This design was run with modified .lib files in place of the original ASAP7 PDK's. Gate delays, capacitances and power were changed (see the excerpt below), so these are not the results of the original ASAP7. The PDK's .lef, .gds and wire RC files are unchanged.

--- config.mk ---
export PLATFORM = asap7
export DESIGN_NAME = chunk_fetch_sequencer
export DESIGN_NICKNAME = d
export VERILOG_FILES = /design/src/rtl/chunk_fetch_sequencer.sv
export SDC_FILE = /design/constraint.sdc
export NUM_CORES = 1
export LEC_CHECK = 0
export ABC_AREA = 1
export BC_NLDM_LIB_FILES = /design/modified/asap7sc7p5t_AO_RVT_FF_nldm_211120.lib /design/modified/asap7sc7p5t_INVBUF_RVT_FF_nldm_220122.lib /design/modified/asap7sc7p5t_OA_RVT_FF_nldm_211120.lib /design/modified/asap7sc7p5t_SIMPLE_RVT_FF_nldm_211120.lib /design/modified/asap7sc7p5t_SEQ_RVT_FF_nldm_220123.lib
export BUFFER_PORTS_ARGS = -buffer_cell BUFx4_ASAP7_75t_R
export CORE_AREA = 1 1 38.9 39.1
export CORNER = BC
export CTS_CLUSTER_DIAMETER = 50
export CTS_CLUSTER_SIZE = 30
export DETAILED_ROUTE_END_ITERATION = 6
export DIE_AREA = 0 0 39.9 40.1
export GPL_TIMING_DRIVEN = 0
export PLACE_DENSITY = 0.6
export SETUP_SLACK_MARGIN = 2.0
export SLEW_MARGIN = 25
export SYNTH_ARGS = -nofsm -noshare
export SYNTH_HDL_FRONTEND = slang
export SYNTH_SLANG_ARGS = --single-unit
--- constraint.sdc ---
# times in ps, capacitances in fF
create_clock -name i_clk -period 198 [get_ports i_clk]
set_input_delay 29.7 -clock i_clk [delete_from_list [all_inputs] [get_ports i_clk]]
set_output_delay 29.7 -clock i_clk [all_outputs]
set_load 1 [all_outputs]
--- src/rtl/chunk_fetch_sequencer.sv ---
// Turns chunk-looper commands into DRAM line fetches and masked cache writes,
// reusing a one-entry line buffer across commands that share a DRAM address.
module chunk_fetch_sequencer #(
   parameter  int GBW   = 32,
   parameter  int VSIZE = 32,
   parameter  int CSIZE = 1024,
   parameter  int DW    = 16,
   localparam int C_BW  = $clog2(CSIZE),
   localparam int V_BW1 = $clog2(VSIZE + 1)
) (
   input  logic                  i_clk,
   input  logic                  i_rst,
   input  logic                  cmd_rdy,
   output logic                  cmd_ack,
   input  logic [1:0]            i_cmd_type,
   input  logic                  i_cmd_islast,
   input  logic [GBW-1:0]        i_cmd_addr,
   input  logic [C_BW-1:0]       i_cmd_addrofs,
   input  logic [V_BW1-1:0]      i_cmd_len,
   output logic                  dramra_rdy,
   input  logic                  dramra_ack,
   output logic [GBW-1:0]        o_dramra_addr,
   input  logic                  dramrd_rdy,
   output logic                  dramrd_ack,
   input  logic [VSIZE*DW-1:0]   i_dramrd,
   output logic                  sramwr_rdy,
   input  logic                  sramwr_ack,
   output logic [C_BW-1:0]       o_sramwr_addrofs,
   output logic [VSIZE-1:0]      o_sramwr_mask,
   output logic [VSIZE*DW-1:0]   o_sramwr_data
);

   typedef enum logic [1:0] {S_IDLE, S_REQ, S_RESP, S_WRITE} state_t;

   state_t                state_q, state_d;
   logic [VSIZE*DW-1:0]   buf_data_q, buf_data_d;
   logic [GBW-1:0]        buf_addr_q, buf_addr_d;
   logic                  buf_valid_q, buf_valid_d;
   logic                  rst_q;
   logic                  hold;
   logic                  is_skip;
   logic                  hit;

   function automatic logic [VSIZE-1:0] len_mask(input logic [V_BW1-1:0] len);
      logic [VSIZE-1:0] m;
      for (int i = 0; i < VSIZE; i++) begin
         m[i] = (i < int'(len));
      end
      return m;
   endfunction

   // Handshake outputs stay quiet during reset and the cycle after it.
   assign hold    = i_rst | rst_q;
   assign is_skip = i_cmd_type[1] | (i_cmd_len == '0);
   assign hit     = buf_valid_q & (buf_addr_q == i_cmd_addr);

   always_comb begin
      state_d     = state_q;
      buf_data_d  = buf_data_q;
      buf_addr_d  = buf_addr_q;
      buf_valid_d = buf_valid_q;
      cmd_ack     = 1'b0;
      dramra_rdy  = 1'b0;
      dramrd_ack  = 1'b0;
      sramwr_rdy  = 1'b0;
      if (!hold) begin
         case (state_q)
            S_IDLE: begin
               if (cmd_rdy) begin
                  if (is_skip) begin
                     cmd_ack = 1'b1;
                  end else if (i_cmd_type[0] || hit) begin
                     state_d = S_WRITE;
                  end else begin
                     state_d = S_REQ;
                  end
               end
            end
            S_REQ: begin
               dramra_rdy = 1'b1;
               if (dramra_ack) state_d = S_RESP;
            end
            S_RESP: begin
               dramrd_ack = dramrd_rdy;
               if (dramrd_rdy) begin
                  buf_data_d  = i_dramrd;
                  buf_addr_d  = i_cmd_addr;
                  buf_valid_d = 1'b1;
                  state_d     = S_WRITE;
               end
            end
            S_WRITE: begin
               sramwr_rdy = 1'b1;
               if (sramwr_ack) begin
                  cmd_ack = 1'b1;
                  state_d = S_IDLE;
                  // Last user of this DRAM line releases the buffer.
                  if (i_cmd_type == 2'd0 && i_cmd_islast) buf_valid_d = 1'b0;
               end
            end
            default: state_d = S_IDLE;
         endcase
      end
   end

   assign o_dramra_addr    = i_cmd_addr;
   assign o_sramwr_addrofs = i_cmd_addrofs;
   assign o_sramwr_mask    = len_mask(i_cmd_len);
   assign o_sramwr_data    = i_cmd_type[0] ? '0 : buf_data_q;

   always_ff @(posedge i_clk) begin
      rst_q <= i_rst;
      if (i_rst) begin
         state_q     <= S_IDLE;
         buf_data_q  <= '0;
         buf_addr_q  <= '0;
         buf_valid_q <= 1'b0;
      end else begin
         state_q     <= state_d;
         buf_data_q  <= buf_data_d;
         buf_addr_q  <= buf_addr_d;
         buf_valid_q <= buf_valid_d;
      end
   end

endmodule

--- asap7_excerpts/config.mk ---
# Some lines of asap7/config.mk
# The design's config.mk overrides what is set with ?=.
export DONT_USE_CELLS          = *x1p*_ASAP7* *xp*_ASAP7*
export DONT_USE_CELLS          += SDF* ICG*
export IO_PLACER_H             ?= M4
export IO_PLACER_V             ?= M5
export MIN_ROUTING_LAYER       ?= M2
export MIN_CLK_ROUTING_LAYER   ?= M4
export MAX_ROUTING_LAYER       ?= M7
--- asap7_excerpts/tech.lef ---
# Some lines of asap7/lef/asap7_tech_1x_201209.lef
LAYER M2
  TYPE ROUTING ;
  DIRECTION HORIZONTAL ;
  WIDTH 0.018 ;
  PITCH 0.045 0.036 ;
END M2
LAYER M3
  TYPE ROUTING ;
  DIRECTION VERTICAL ;
  PITCH 0.036 ;
  WIDTH 0.018 ;
END M3
LAYER M4
  TYPE ROUTING ;
  DIRECTION HORIZONTAL ;
  PITCH 0.048 ;
  WIDTH 0.024 ;
END M4
LAYER M5
  TYPE ROUTING ;
  DIRECTION VERTICAL ;
  PITCH 0.048 ;
  WIDTH 0.024 ;
END M5
LAYER M6
  TYPE ROUTING ;
  DIRECTION HORIZONTAL ;
  PITCH 0.064 ;
  WIDTH 0.032 ;
END M6
LAYER M7
  TYPE ROUTING ;
  DIRECTION VERTICAL ;
  PITCH 0.064 ;
  WIDTH 0.032 ;
  TYPE ROUTING ;
  DIRECTION VERTICAL ;
END M7
# Some lines of asap7/lef/asap7sc7p5t_28_R_1x_220121a.lef
SITE asap7sc7p5t
  CLASS CORE ;
  SIZE 0.054 BY 0.270 ;
END asap7sc7p5t
--- asap7_excerpts/setRC.tcl ---
# Some lines of asap7/setRC.tcl
# kohm/um and fF/um, for estimates until the routed wires are extracted.
set_layer_rc -layer M2 -resistance 4.62311E-02 -capacitance 1.84542E-01
set_layer_rc -layer M3 -resistance 3.63251E-02 -capacitance 1.53955E-01
set_layer_rc -layer M4 -resistance 2.03083E-02 -capacitance 1.89434E-01
set_layer_rc -layer M5 -resistance 1.93005E-02 -capacitance 1.71593E-01
set_layer_rc -layer M6 -resistance 1.18619E-02 -capacitance 1.76146E-01
set_layer_rc -layer M7 -resistance 1.25311E-02 -capacitance 1.47030E-01
set_wire_rc -signal -resistance 3.23151E-02 -capacitance 1.73323E-01
set_wire_rc -clock -resistance 5.13971E-02 -capacitance 1.44549E-01
--- asap7_excerpts/modified/cells.lib ---
/* Modified .lib (not the original ASAP7 values) */
/* Excerpt of the modified library that the flow read. Cells: for some kinds of gate, the type with
   the most instances after synthesis. It also covers part of the worst setup path after layout.
   Some of that path's arcs have their delay table, with only the index points near the path's slews
   and loads. The other tables are samples, cut to their first index points. Units and nominal
   conditions, the same in each file, are given once. Everything else is left out. */
/* /design/modified/asap7sc7p5t_AO_RVT_FF_nldm_211120.lib (modified) */
library (asap7sc7p5t_AO_RVT_FF_nldm_211120) {
  delay_model : table_lookup;
  capacitive_load_unit (1,ff);
  leakage_power_unit : "1pW";
  time_unit : "1ps";
  voltage_unit : "1V";
  nom_voltage : 0.77;
  lu_table_template (delay_template_7x7_x1) {
    variable_1 : input_net_transition;
    variable_2 : total_output_net_capacitance;
  }
  cell (AO21x1_ASAP7_75t_R) {
    area : 0.08748;
    leakage_power () {
      value : 134.505;
    }
    pin (Y) {
      direction : output;
      function : "(A1 * A2) + (B)";
      timing () {
        related_pin : "A1";
        timing_sense : positive_unate;
        timing_type : combinational;
        cell_rise (delay_template_7x7_x1) {
          index_1 ("5, 10, 20");
          index_2 ("0.72, 1.44, 2.88");
          values ( \
            "9.35218, 11.0775, 14.1677", \
            "10.0181, 11.7462, 14.8323", \
            "11.1206, 12.8803, 15.9993" \
          );
        }
      }
    }
    pin (A1) {
      direction : input;
      capacitance : 0.551807;
      rise_capacitance : 0.551807;
      fall_capacitance : 0.544321;
    }
    pin (A2) {
      direction : input;
      capacitance : 0.564414;
      rise_capacitance : 0.564414;
      fall_capacitance : 0.564261;
    }
    pin (B) {
      direction : input;
      capacitance : 0.564672;
      rise_capacitance : 0.557868;
      fall_capacitance : 0.564672;
    }
  }
}
/* /design/modified/asap7sc7p5t_INVBUF_RVT_FF_nldm_220122.lib (modified) */
library (asap7sc7p5t_INVBUF_RVT_FF_nldm_211120) {
  lu_table_template (delay_template_7x7_x1) {
    variable_1 : input_net_transition;
    variable_2 : total_output_net_capacitance;
  }
  cell (BUFx2_ASAP7_75t_R) {
    area : 0.0729;
    leakage_power () {
      value : 100.895;
    }
    pin (Y) {
      direction : output;
      function : "A";
    }
    pin (A) {
      direction : input;
      capacitance : 0.69245;
      rise_capacitance : 0.69245;
      fall_capacitance : 0.692047;
    }
  }
  cell (BUFx4_ASAP7_75t_R) {
    area : 0.10206;
    pin (Y) {
      direction : output;
      function : "A";
      timing () {
        related_pin : "A";
        timing_sense : positive_unate;
        timing_type : combinational;
        cell_rise (delay_template_7x7_x1) {
          index_1 ("10, 20, 40");
          index_2 ("2.88, 5.76");
          values ( \
            "12.2805, 14.0012", \
            "14.2439, 15.9103", \
            "17.5066, 19.1999" \
          );
        }
      }
    }
    pin (A) {
      direction : input;
      capacitance : 0.698359;
      rise_capacitance : 0.698359;
      fall_capacitance : 0.697787;
    }
  }
  cell (INVx1_ASAP7_75t_R) {
    area : 0.04374;
    leakage_power () {
      value : 39.4656;
    }
    pin (Y) {
      direction : output;
      function : "!A";
      timing () {
        related_pin : "A";
        timing_sense : negative_unate;
        timing_type : combinational;
        cell_rise (delay_template_7x7_x1) {
          index_1 ("5, 10");
          index_2 ("1.44, 2.88");
          values ( \
            "4.26332, 6.56316", \
            "5.26345, 7.55292" \
          );
        }
      }
    }
    pin (A) {
      direction : input;
      capacitance : 0.656367;
      rise_capacitance : 0.656331;
      fall_capacitance : 0.656367;
    }
  }
}
/* /design/modified/asap7sc7p5t_OA_RVT_FF_nldm_211120.lib (modified) */
library (asap7sc7p5t_OA_RVT_FF_nldm_211120) {
  lu_table_template (delay_template_7x7_x1) {
    variable_1 : input_net_transition;
    variable_2 : total_output_net_capacitance;
  }
  power_lut_template (power_template_7x7_x1) {
    variable_1 : input_transition_time;
    variable_2 : total_output_net_capacitance;
  }
  cell (OA211x2_ASAP7_75t_R) {
    area : 0.11664;
    leakage_power () {
      value : 107.673;
    }
    pin (Y) {
      direction : output;
      function : "(A1 * B * C) + (A2 * B * C)";
      timing () {
        related_pin : "A1";
        timing_sense : positive_unate;
        timing_type : combinational;
        cell_rise (delay_template_7x7_x1) {
          index_1 ("5, 10");
          index_2 ("1.44, 2.88, 5.76");
          values ( \
            "10.4539, 12.0115, 14.5841", \
            "11.2205, 12.7264, 15.3114" \
          );
        }
      }
      internal_power () {
        related_pin : "C";
        when : "(!A1 * A2 * B)";
        rise_power (power_template_7x7_x1) {
          index_1 ("5, 10");
          index_2 ("1.44, 2.88");
          values ( \
            "0.164472, 0.168772", \
            "0.162947, 0.167101" \
          );
        }
      }
    }
    pin (A1) {
      direction : input;
      capacitance : 0.524931;
      rise_capacitance : 0.52054;
      fall_capacitance : 0.524931;
    }
    pin (A2) {
      direction : input;
      capacitance : 0.553306;
      rise_capacitance : 0.552965;
      fall_capacitance : 0.553306;
    }
    pin (B) {
      direction : input;
      capacitance : 0.423906;
      rise_capacitance : 0.423906;
      fall_capacitance : 0.417382;
    }
    pin (C) {
      direction : input;
      capacitance : 0.433843;
      rise_capacitance : 0.433843;
      fall_capacitance : 0.425968;
    }
  }
}
/* /design/modified/asap7sc7p5t_SIMPLE_RVT_FF_nldm_211120.lib (modified) */
library (asap7sc7p5t_SIMPLE_RVT_FF_nldm_250407) {
  lu_table_template (delay_template_7x7) {
    variable_1 : input_net_transition;
    variable_2 : total_output_net_capacitance;
  }
  power_lut_template (power_template_7x7) {
    variable_1 : input_transition_time;
    variable_2 : total_output_net_capacitance;
  }
  cell (AND3x1_ASAP7_75t_R) {
    area : 0.08748;
    cell_leakage_power : 79.3132;
    leakage_power () {
      value : 79.3132;
    }
    pin (Y) {
      direction : output;
      function : "(A * B * C)";
      timing () {
        related_pin : "A";
        timing_sense : positive_unate;
        timing_type : combinational;
        cell_rise (delay_template_7x7) {
          index_1 ("5, 10, 20");
          index_2 ("1.44, 2.88");
          values ( \
            "12.4891, 15.4705", \
            "13.3358, 16.3126", \
            "15.0426, 18.0288" \
          );
        }
      }
    }
    pin (A) {
      direction : input;
      capacitance : 0.607589;
      rise_capacitance : 0.606752;
      fall_capacitance : 0.607589;
    }
    pin (B) {
      direction : input;
      capacitance : 0.569576;
      rise_capacitance : 0.569576;
      fall_capacitance : 0.559187;
    }
    pin (C) {
      direction : input;
      capacitance : 0.600238;
      rise_capacitance : 0.600238;
      fall_capacitance : 0.589135;
    }
  }
  cell (NAND2x1_ASAP7_75t_R) {
    area : 0.08748;
    cell_leakage_power : 77.4042;
    leakage_power () {
      value : 77.4042;
    }
    pin (Y) {
      direction : output;
      function : "(!A) + (!B)";
      timing () {
        related_pin : "B";
        timing_sense : negative_unate;
        timing_type : combinational;
        cell_fall (delay_template_7x7) {
          index_1 ("5, 10");
          index_2 ("0.72, 1.44, 2.88");
          values ( \
            "4.52086, 5.88258, 8.51444", \
            "5.53099, 7.1617, 9.8491" \
          );
        }
      }
      internal_power () {
        related_pin : "B";
        rise_power (power_template_7x7) {
          index_1 ("5, 10");
          index_2 ("0.72, 1.44, 2.88");
          values ( \
            "0.277121, 0.302983, 0.326646", \
            "0.252751, 0.275189, 0.301287" \
          );
        }
      }
    }
    pin (A) {
      direction : input;
      capacitance : 0.841604;
      rise_capacitance : 0.841604;
      fall_capacitance : 0.815342;
    }
    pin (B) {
      direction : input;
      capacitance : 0.842829;
      rise_capacitance : 0.841573;
      fall_capacitance : 0.842829;
    }
  }
  cell (NOR2x1_ASAP7_75t_R) {
    area : 0.08748;
    cell_leakage_power : 71.103;
    leakage_power () {
      value : 71.103;
    }
    pin (Y) {
      direction : output;
      function : "(!A * !B)";
      timing () {
        related_pin : "A";
        timing_sense : negative_unate;
        timing_type : combinational;
        cell_rise (delay_template_7x7) {
          index_1 ("5, 10");
          index_2 ("0.72, 1.44, 2.88");
          values ( \
            "4.73646, 6.05516, 8.63438", \
            "5.58723, 6.94802, 9.54015" \
          );
        }
      }
    }
    pin (A) {
      direction : input;
      capacitance : 1.29643;
      rise_capacitance : 1.25277;
      fall_capacitance : 1.29643;
    }
    pin (B) {
      direction : input;
      capacitance : 1.31399;
      rise_capacitance : 1.31399;
      fall_capacitance : 1.31165;
    }
  }
  cell (XOR2x2_ASAP7_75t_R) {
    area : 0.16038;
    cell_leakage_power : 258.661;
    leakage_power () {
      value : 258.661;
    }
    pin (Y) {
      direction : output;
      function : "(A * !B) + (!A * B)";
      timing () {
        related_pin : "A";
        timing_sense : non_unate;
        timing_type : combinational;
        cell_rise (delay_template_7x7) {
          index_1 ("5, 10, 20");
          index_2 ("1.44, 2.88");
          values ( \
            "16.1949, 18.0074", \
            "17.2236, 19.039", \
            "19.0127, 20.8297" \
          );
        }
      }
    }
    pin (A) {
      direction : input;
      capacitance : 1.12528;
      rise_capacitance : 1.03815;
      fall_capacitance : 1.12528;
    }
    pin (B) {
      direction : input;
      capacitance : 1.22237;
      rise_capacitance : 1.22237;
      fall_capacitance : 1.21498;
    }
  }
}
/* /design/modified/asap7sc7p5t_SEQ_RVT_FF_nldm_220123.lib (modified) */
library (asap7sc7p5t_SEQ_RVT_FF_nldm_220123) {
  lu_table_template (delay_template_7x7) {
    variable_1 : input_net_transition;
    variable_2 : total_output_net_capacitance;
  }
  power_lut_template (passive_power_template_7x1) {
    variable_1 : input_transition_time;
  }
  cell (DFFHQNx1_ASAP7_75t_R) {
    area : 0.2916;
    leakage_power () {
      value : 147.684;
    }
    pin (QN) {
      direction : output;
      function : "IQN";
    }
    pin (CLK) {
      direction : input;
      capacitance : 0.615972;
      rise_capacitance : 0.61059;
      fall_capacitance : 0.615972;
      internal_power () {
        when : "(!D * !QN)";
        fall_power (passive_power_template_7x1) {
          index_1 ("5, 10, 20");
          values ( \
            "0.70804, 0.702325, 0.697238" \
          );
        }
      }
    }
    pin (D) {
      direction : input;
      capacitance : 0.733193;
      rise_capacitance : 0.733193;
      fall_capacitance : 0.730722;
    }
    ff (IQN,IQNN) {
      clocked_on : "CLK";
      next_state : "!D";
    }
  }
  cell (DFFHQNx2_ASAP7_75t_R) {
    area : 0.30618;
    pin (QN) {
      direction : output;
      function : "IQN";
      timing () {
        related_pin : "CLK";
        timing_sense : non_unate;
        timing_type : rising_edge;
        cell_fall (delay_template_7x7) {
          index_1 ("20, 40");
          index_2 ("1.44, 2.88");
          values ( \
            "29.606, 32.3414", \
            "32.2559, 34.9892" \
          );
        }
      }
    }
    pin (CLK) {
      direction : input;
      capacitance : 0.615912;
      rise_capacitance : 0.61055;
      fall_capacitance : 0.615912;
    }
    pin (D) {
      direction : input;
      capacitance : 0.733433;
      rise_capacitance : 0.733433;
      fall_capacitance : 0.73093;
    }
    ff (IQN,IQNN) {
      clocked_on : "CLK";
      next_state : "!D";
    }
  }
}
# results with the modified .lib
The excerpt's cells in the synthesized netlist
{ "synth_cells_by_type": {"columns": ["cell_type", "count", "area_um2"], "rows": [
  ["INVx1", 1114, 48.726],
  ["NAND2x1", 558, 48.814],
  ["DFFHQNx1", 548, 159.797],
  ["OA211x2", 545, 63.569],
  ["NOR2x1", 533, 46.627],
  ["BUFx2", 211, 15.382],
  ["XOR2x2", 25, 4.010],
  ["AO21x1", 24, 2.100],
  ["AND3x1", 12, 1.050],
  ["types not in the excerpt (12)", 105, 10.089],
  ["all cells", 3675, 400.163]
]} }

Cell delays on the worst setup path of the routed design
Extracted parasitics: loads include the wires, and delays are computed at the effective capacitance, not at the whole load.
{ "layout_launch": {"kind": "reg-to-output", "launch_clk_at_ps": 50.7} }
{ "layout_arcs": {"columns": ["cell_type", "arc", "edge_in_out", "wire_delay_in_ps", "input_transition_ps", "load_cap_fF", "cell_delay_ps"], "rows": [
  ["DFFHQNx2", "CLK->QN", "rise->fall", 0.0, 24.4, 2.16, 31.5],
  ["INVx2", "A->Y", "fall->rise", 0.1, 12.4, 2.65, 5.2],
  ["NAND2x1", "B->Y", "rise->fall", 0.2, 6.7, 1.35, 6.1],
  ["INVx1", "A->Y", "fall->rise", 0.1, 8.4, 1.97, 5.7],
  ["AND3x1", "A->Y", "rise->rise", 0.1, 8.5, 1.64, 13.5],
  ["BUFx6f", "A->Y", "rise->rise", 0.1, 9.7, 36.34, 13.9],
  ["BUFx4", "A->Y", "rise->rise", 7.7, 36.2, 1.65, 16.1]
]} }
{ "layout_path_end": {"arrival_ps": 151.2, "t_required_ps": 168.3, "path_slack_ps": 17.1} }

# results with the modified .lib
==> flow_summary.ini <==
[yosys]
seq_area_frac_synth_pct = 39.9
syn_avg_cell_area_um2 = 0.109
yosys_warnings = 1
synth_area_um2 = 400
yosys_register_bits = 548
synth.area.top_cells = DFFHQNx1 (40%), OA211x2 (16%), NAND2x1 (12%)
synth_cells = 3675
synth_nets = 4244
synth.distinct_cells = 21
yosys.area.top_type_share_pct = 39.9
synth_top_cell_by_area = DFFHQNx1

[final_layout]
drive_gt1_share_pct = 52.4
stdcell_count = 6236
area_growth_pct = 52.6
num-nets-final = 6454
fillers = 7457
fin_area_um2 = 611
diodes = 0

[clocking]
path_clk_slew_ps = 24
cts_root_buf = BUFx8
htree_num_levels = 1
cts_inserted_buffers = 22
cts_max_path_buffers = 3
insertion_delay_ps = 51
cts_tree = built
clkSinkCount = 548

[timing]
worst_slew_pin_slew_ps = 58.0
clock.fmax_mhz = 5530
hold_viol = 0
maxSlewHeadroom_pct = 81.9
rsz0062_at_grt = no
hold_ws_ps = 2.76
tns_ps = 0
post-route-period-util_pct = 91.4
finalSetupViolations = 0
period_minus_slack_ps = 181
drv_slew = 0
finalClockSkew_ps = 11.3
fin_ws_ps = 17.1

[power_and_ir_drop]
sequentialPowerShare_pct = 51.5
switchingPower_mw = 2.31
swShare_pct = 28.9
p_per_area_nw_per_um2 = 13100
vdd_drop_max_mv = 11.1
clockPowerShare_pct = 30.8
p_comb_share_pct = 17.7
leakagePower_nw = 461
p_int_mw = 5.69

[global_route]
grt_max_degree = 31
grt_overflow_total = 0
grt_pass1_vias = 36300
grt_pass1_wl_mm = 22.9
grt_use_total_pct = 11.8

[drt]
drt_first_iter_violations = 741
ant_nets = 0
drc = 0
vias = 39000
firstDrtPassIters = 4
wl_mm = 16.4
wl_per_cell_um = 2.62
via_per_inst = 6.26

[placement]
io_buffers = 1146
routabilityCongestion = 0.629
dp_slack_ps = 30.5
post-place-cells = 5172
place_area_um2 = 527
hpwl_mm = 13.0

[die]
die_h_um = 40.1
top_level_ports = 1159
die-area_um2 = 1600
coreArea_um2 = 1430
initial_utilization_pct = 28.0
fp.dieW_um = 39.9
rows = 140

[setup_path]
required_ps = 168
cp_cell_sequence = INVx2, NAND2x1, INVx1, AND3x1, BUFx6f, BUFx4
path_max_fanout = 28
cp-start-kind = flip-flop
crit_type = flip-flop to output pin
slowest_stage = DFFHQNx2
cp-end-kind = output pin
max_stage_delay_ps = 32
arrival_ps = 151

[status]
outcome = completed

[job]
cap_violations = 0

[min_path]
hp-class = primary input to flip-flop
[stage by stage]
stage	total power, mW	util (%)
after floorplan	4.70	-
after global placement	5.24	36.9
after detailed placement	5.24	36.9
after CTS	8.03	42.6
after global routing	8.17	42.7
final	8.00	42.7
[registers in the layout, summed over array words and instances, names as in the netlist]
register	cells
buf_addr_q	32
buf_data_q	512
state_q	2
rst_q	1
buf_valid_q	1
[cell families (layout without fill, tap and decap cells)]
| family | count (synthesis) | count (layout) | share of synthesized area (%) |
|---|---|---|---|
| compound gates | 583 | 583 | 16.8 |
| simple gates | 1115 | 1115 | 24.4 |
| buf+inv | 1401 | 3611 | 17.7 |
| flops | 548 | 548 | 39.9 |
| xor+xnor | 28 | 28 | 1.12 |
[Yosys cell counts]
| library cell | n |
|---|---|
| BUFx6f | 3 |
| BUFx4f | 4 |
| AOI21x1 | 2 |
| OAI22x1 | 1 |
| INVx1 | 1114 |
| AO32x1 | 1 |
| OAI21x1 | 8 |
| NAND2x1 | 558 |
| AND3x1 | 12 |
| BUFx3 | 67 |
| DFFHQNx1 | 548 |
| AO21x1 | 24 |
| XOR2x2 | 25 |
| AND4x1 | 3 |
| XNOR2x2 | 3 |
| NOR2x1 | 533 |
| OA211x2 | 545 |
| OA21x2 | 2 |
| AND2x2 | 9 |
| INVx2 | 2 |
| BUFx2 | 211 |
[worst max-delay path, delay by kind of cell (launching register included)]
kind / cells / cell delay, ps
flops: 1 / 32
buf+inv: 4 / 41
simple gates: 2 / 20
[final timing paths]
| check | start | endpoint | slack, ps | cells after the start |
|---|---|---|---|---|
| worst max-delay path | state_q[1] | dramrd_ack | 17 | 6 |
| worst min-delay path | i_cmd_addr[28] | buf_addr_q[28] | 3 | 4 |
| worst max register to register | state_q[1] | buf_data_q[45] | 42 | 9 |
| worst min register to register | buf_data_q[216] | buf_data_q[216] | 32 | 2 |
[power groups by stage]
stage	Clock, mW	Combinational (mW)	Sequential (mW)
detailed placement	0	0.981	4.26
finish	2.47	1.41	4.12
global placement	0	0.981	4.26
global route	2.59	1.47	4.11
CTS	2.50	1.40	4.13
floorplan	0	0.447	4.25
[cells in the final DEF, fill, tap and decap left out]
master | netlist | routed
NOR2x1 | 533 | 533
BUFx4 | 0 | 1146
CKINVDCx20 | 0 | 1
DFFHQNx1 | 548 | 546
XNOR2x2 | 3 | 3
OAI22x1 | 1 | 1
AND2x2 | 9 | 9
AO32x1 | 1 | 1
BUFx16f | 0 | 20
BUFx3 | 67 | 68
INVx1 | 1114 | 1114
OAI21x1 | 8 | 8
AO21x1 | 24 | 24
BUFx2 | 211 | 1250
XOR2x2 | 25 | 25
OA211x2 | 545 | 545
BUFx4f | 4 | 4
NAND2x1 | 558 | 558
OA21x2 | 2 | 2
AND4x1 | 3 | 3
DFFHQNx2 | 0 | 2
AOI21x1 | 2 | 2
BUFx8 | 0 | 3
INVx2 | 2 | 2
AND3x1 | 12 | 12
BUFx6f | 3 | 3
[metal layers]
metal / GRT usage [%] / wire (um) / vias to the layer above / part of all wire, %
M1: - / - / 15200 / -
M2: 25.3 / 5940 / 20300 / 36
M3: 22.2 / 7060 / 2900 / 43
M4: 6.41 / 2280 / 693 / 14
M5: 4.01 / 1080 / 6 / 6.6
M6: 0 / 7 / 0 / 0.043
M7: 0 / 0 / - / 0
[layout make-up]
class                      count  area (um^2)  area share (%)
buffer                       283         22.0            3.60
clock buffer                  23         6.94            1.14
clock inverter                 1        0.554          0.0907
inverter                    1116         48.8            8.00
multi-input combinational   1726          169            27.7
sequential                   548          160            26.2
tap                          351         10.2            1.68
timing repair buffer        2188          193            31.6
[timing repair]
item | in CTS | in global routing
endpoints found under the setup margin | 1 | 1
hold buffers | 1017 | 23
endpoints found under the hold margin | 490 | 23
setup buffers | 2 | 0
resized for setup | 2 | 0
No activity file was read; power rests on OpenSTA's default activity.
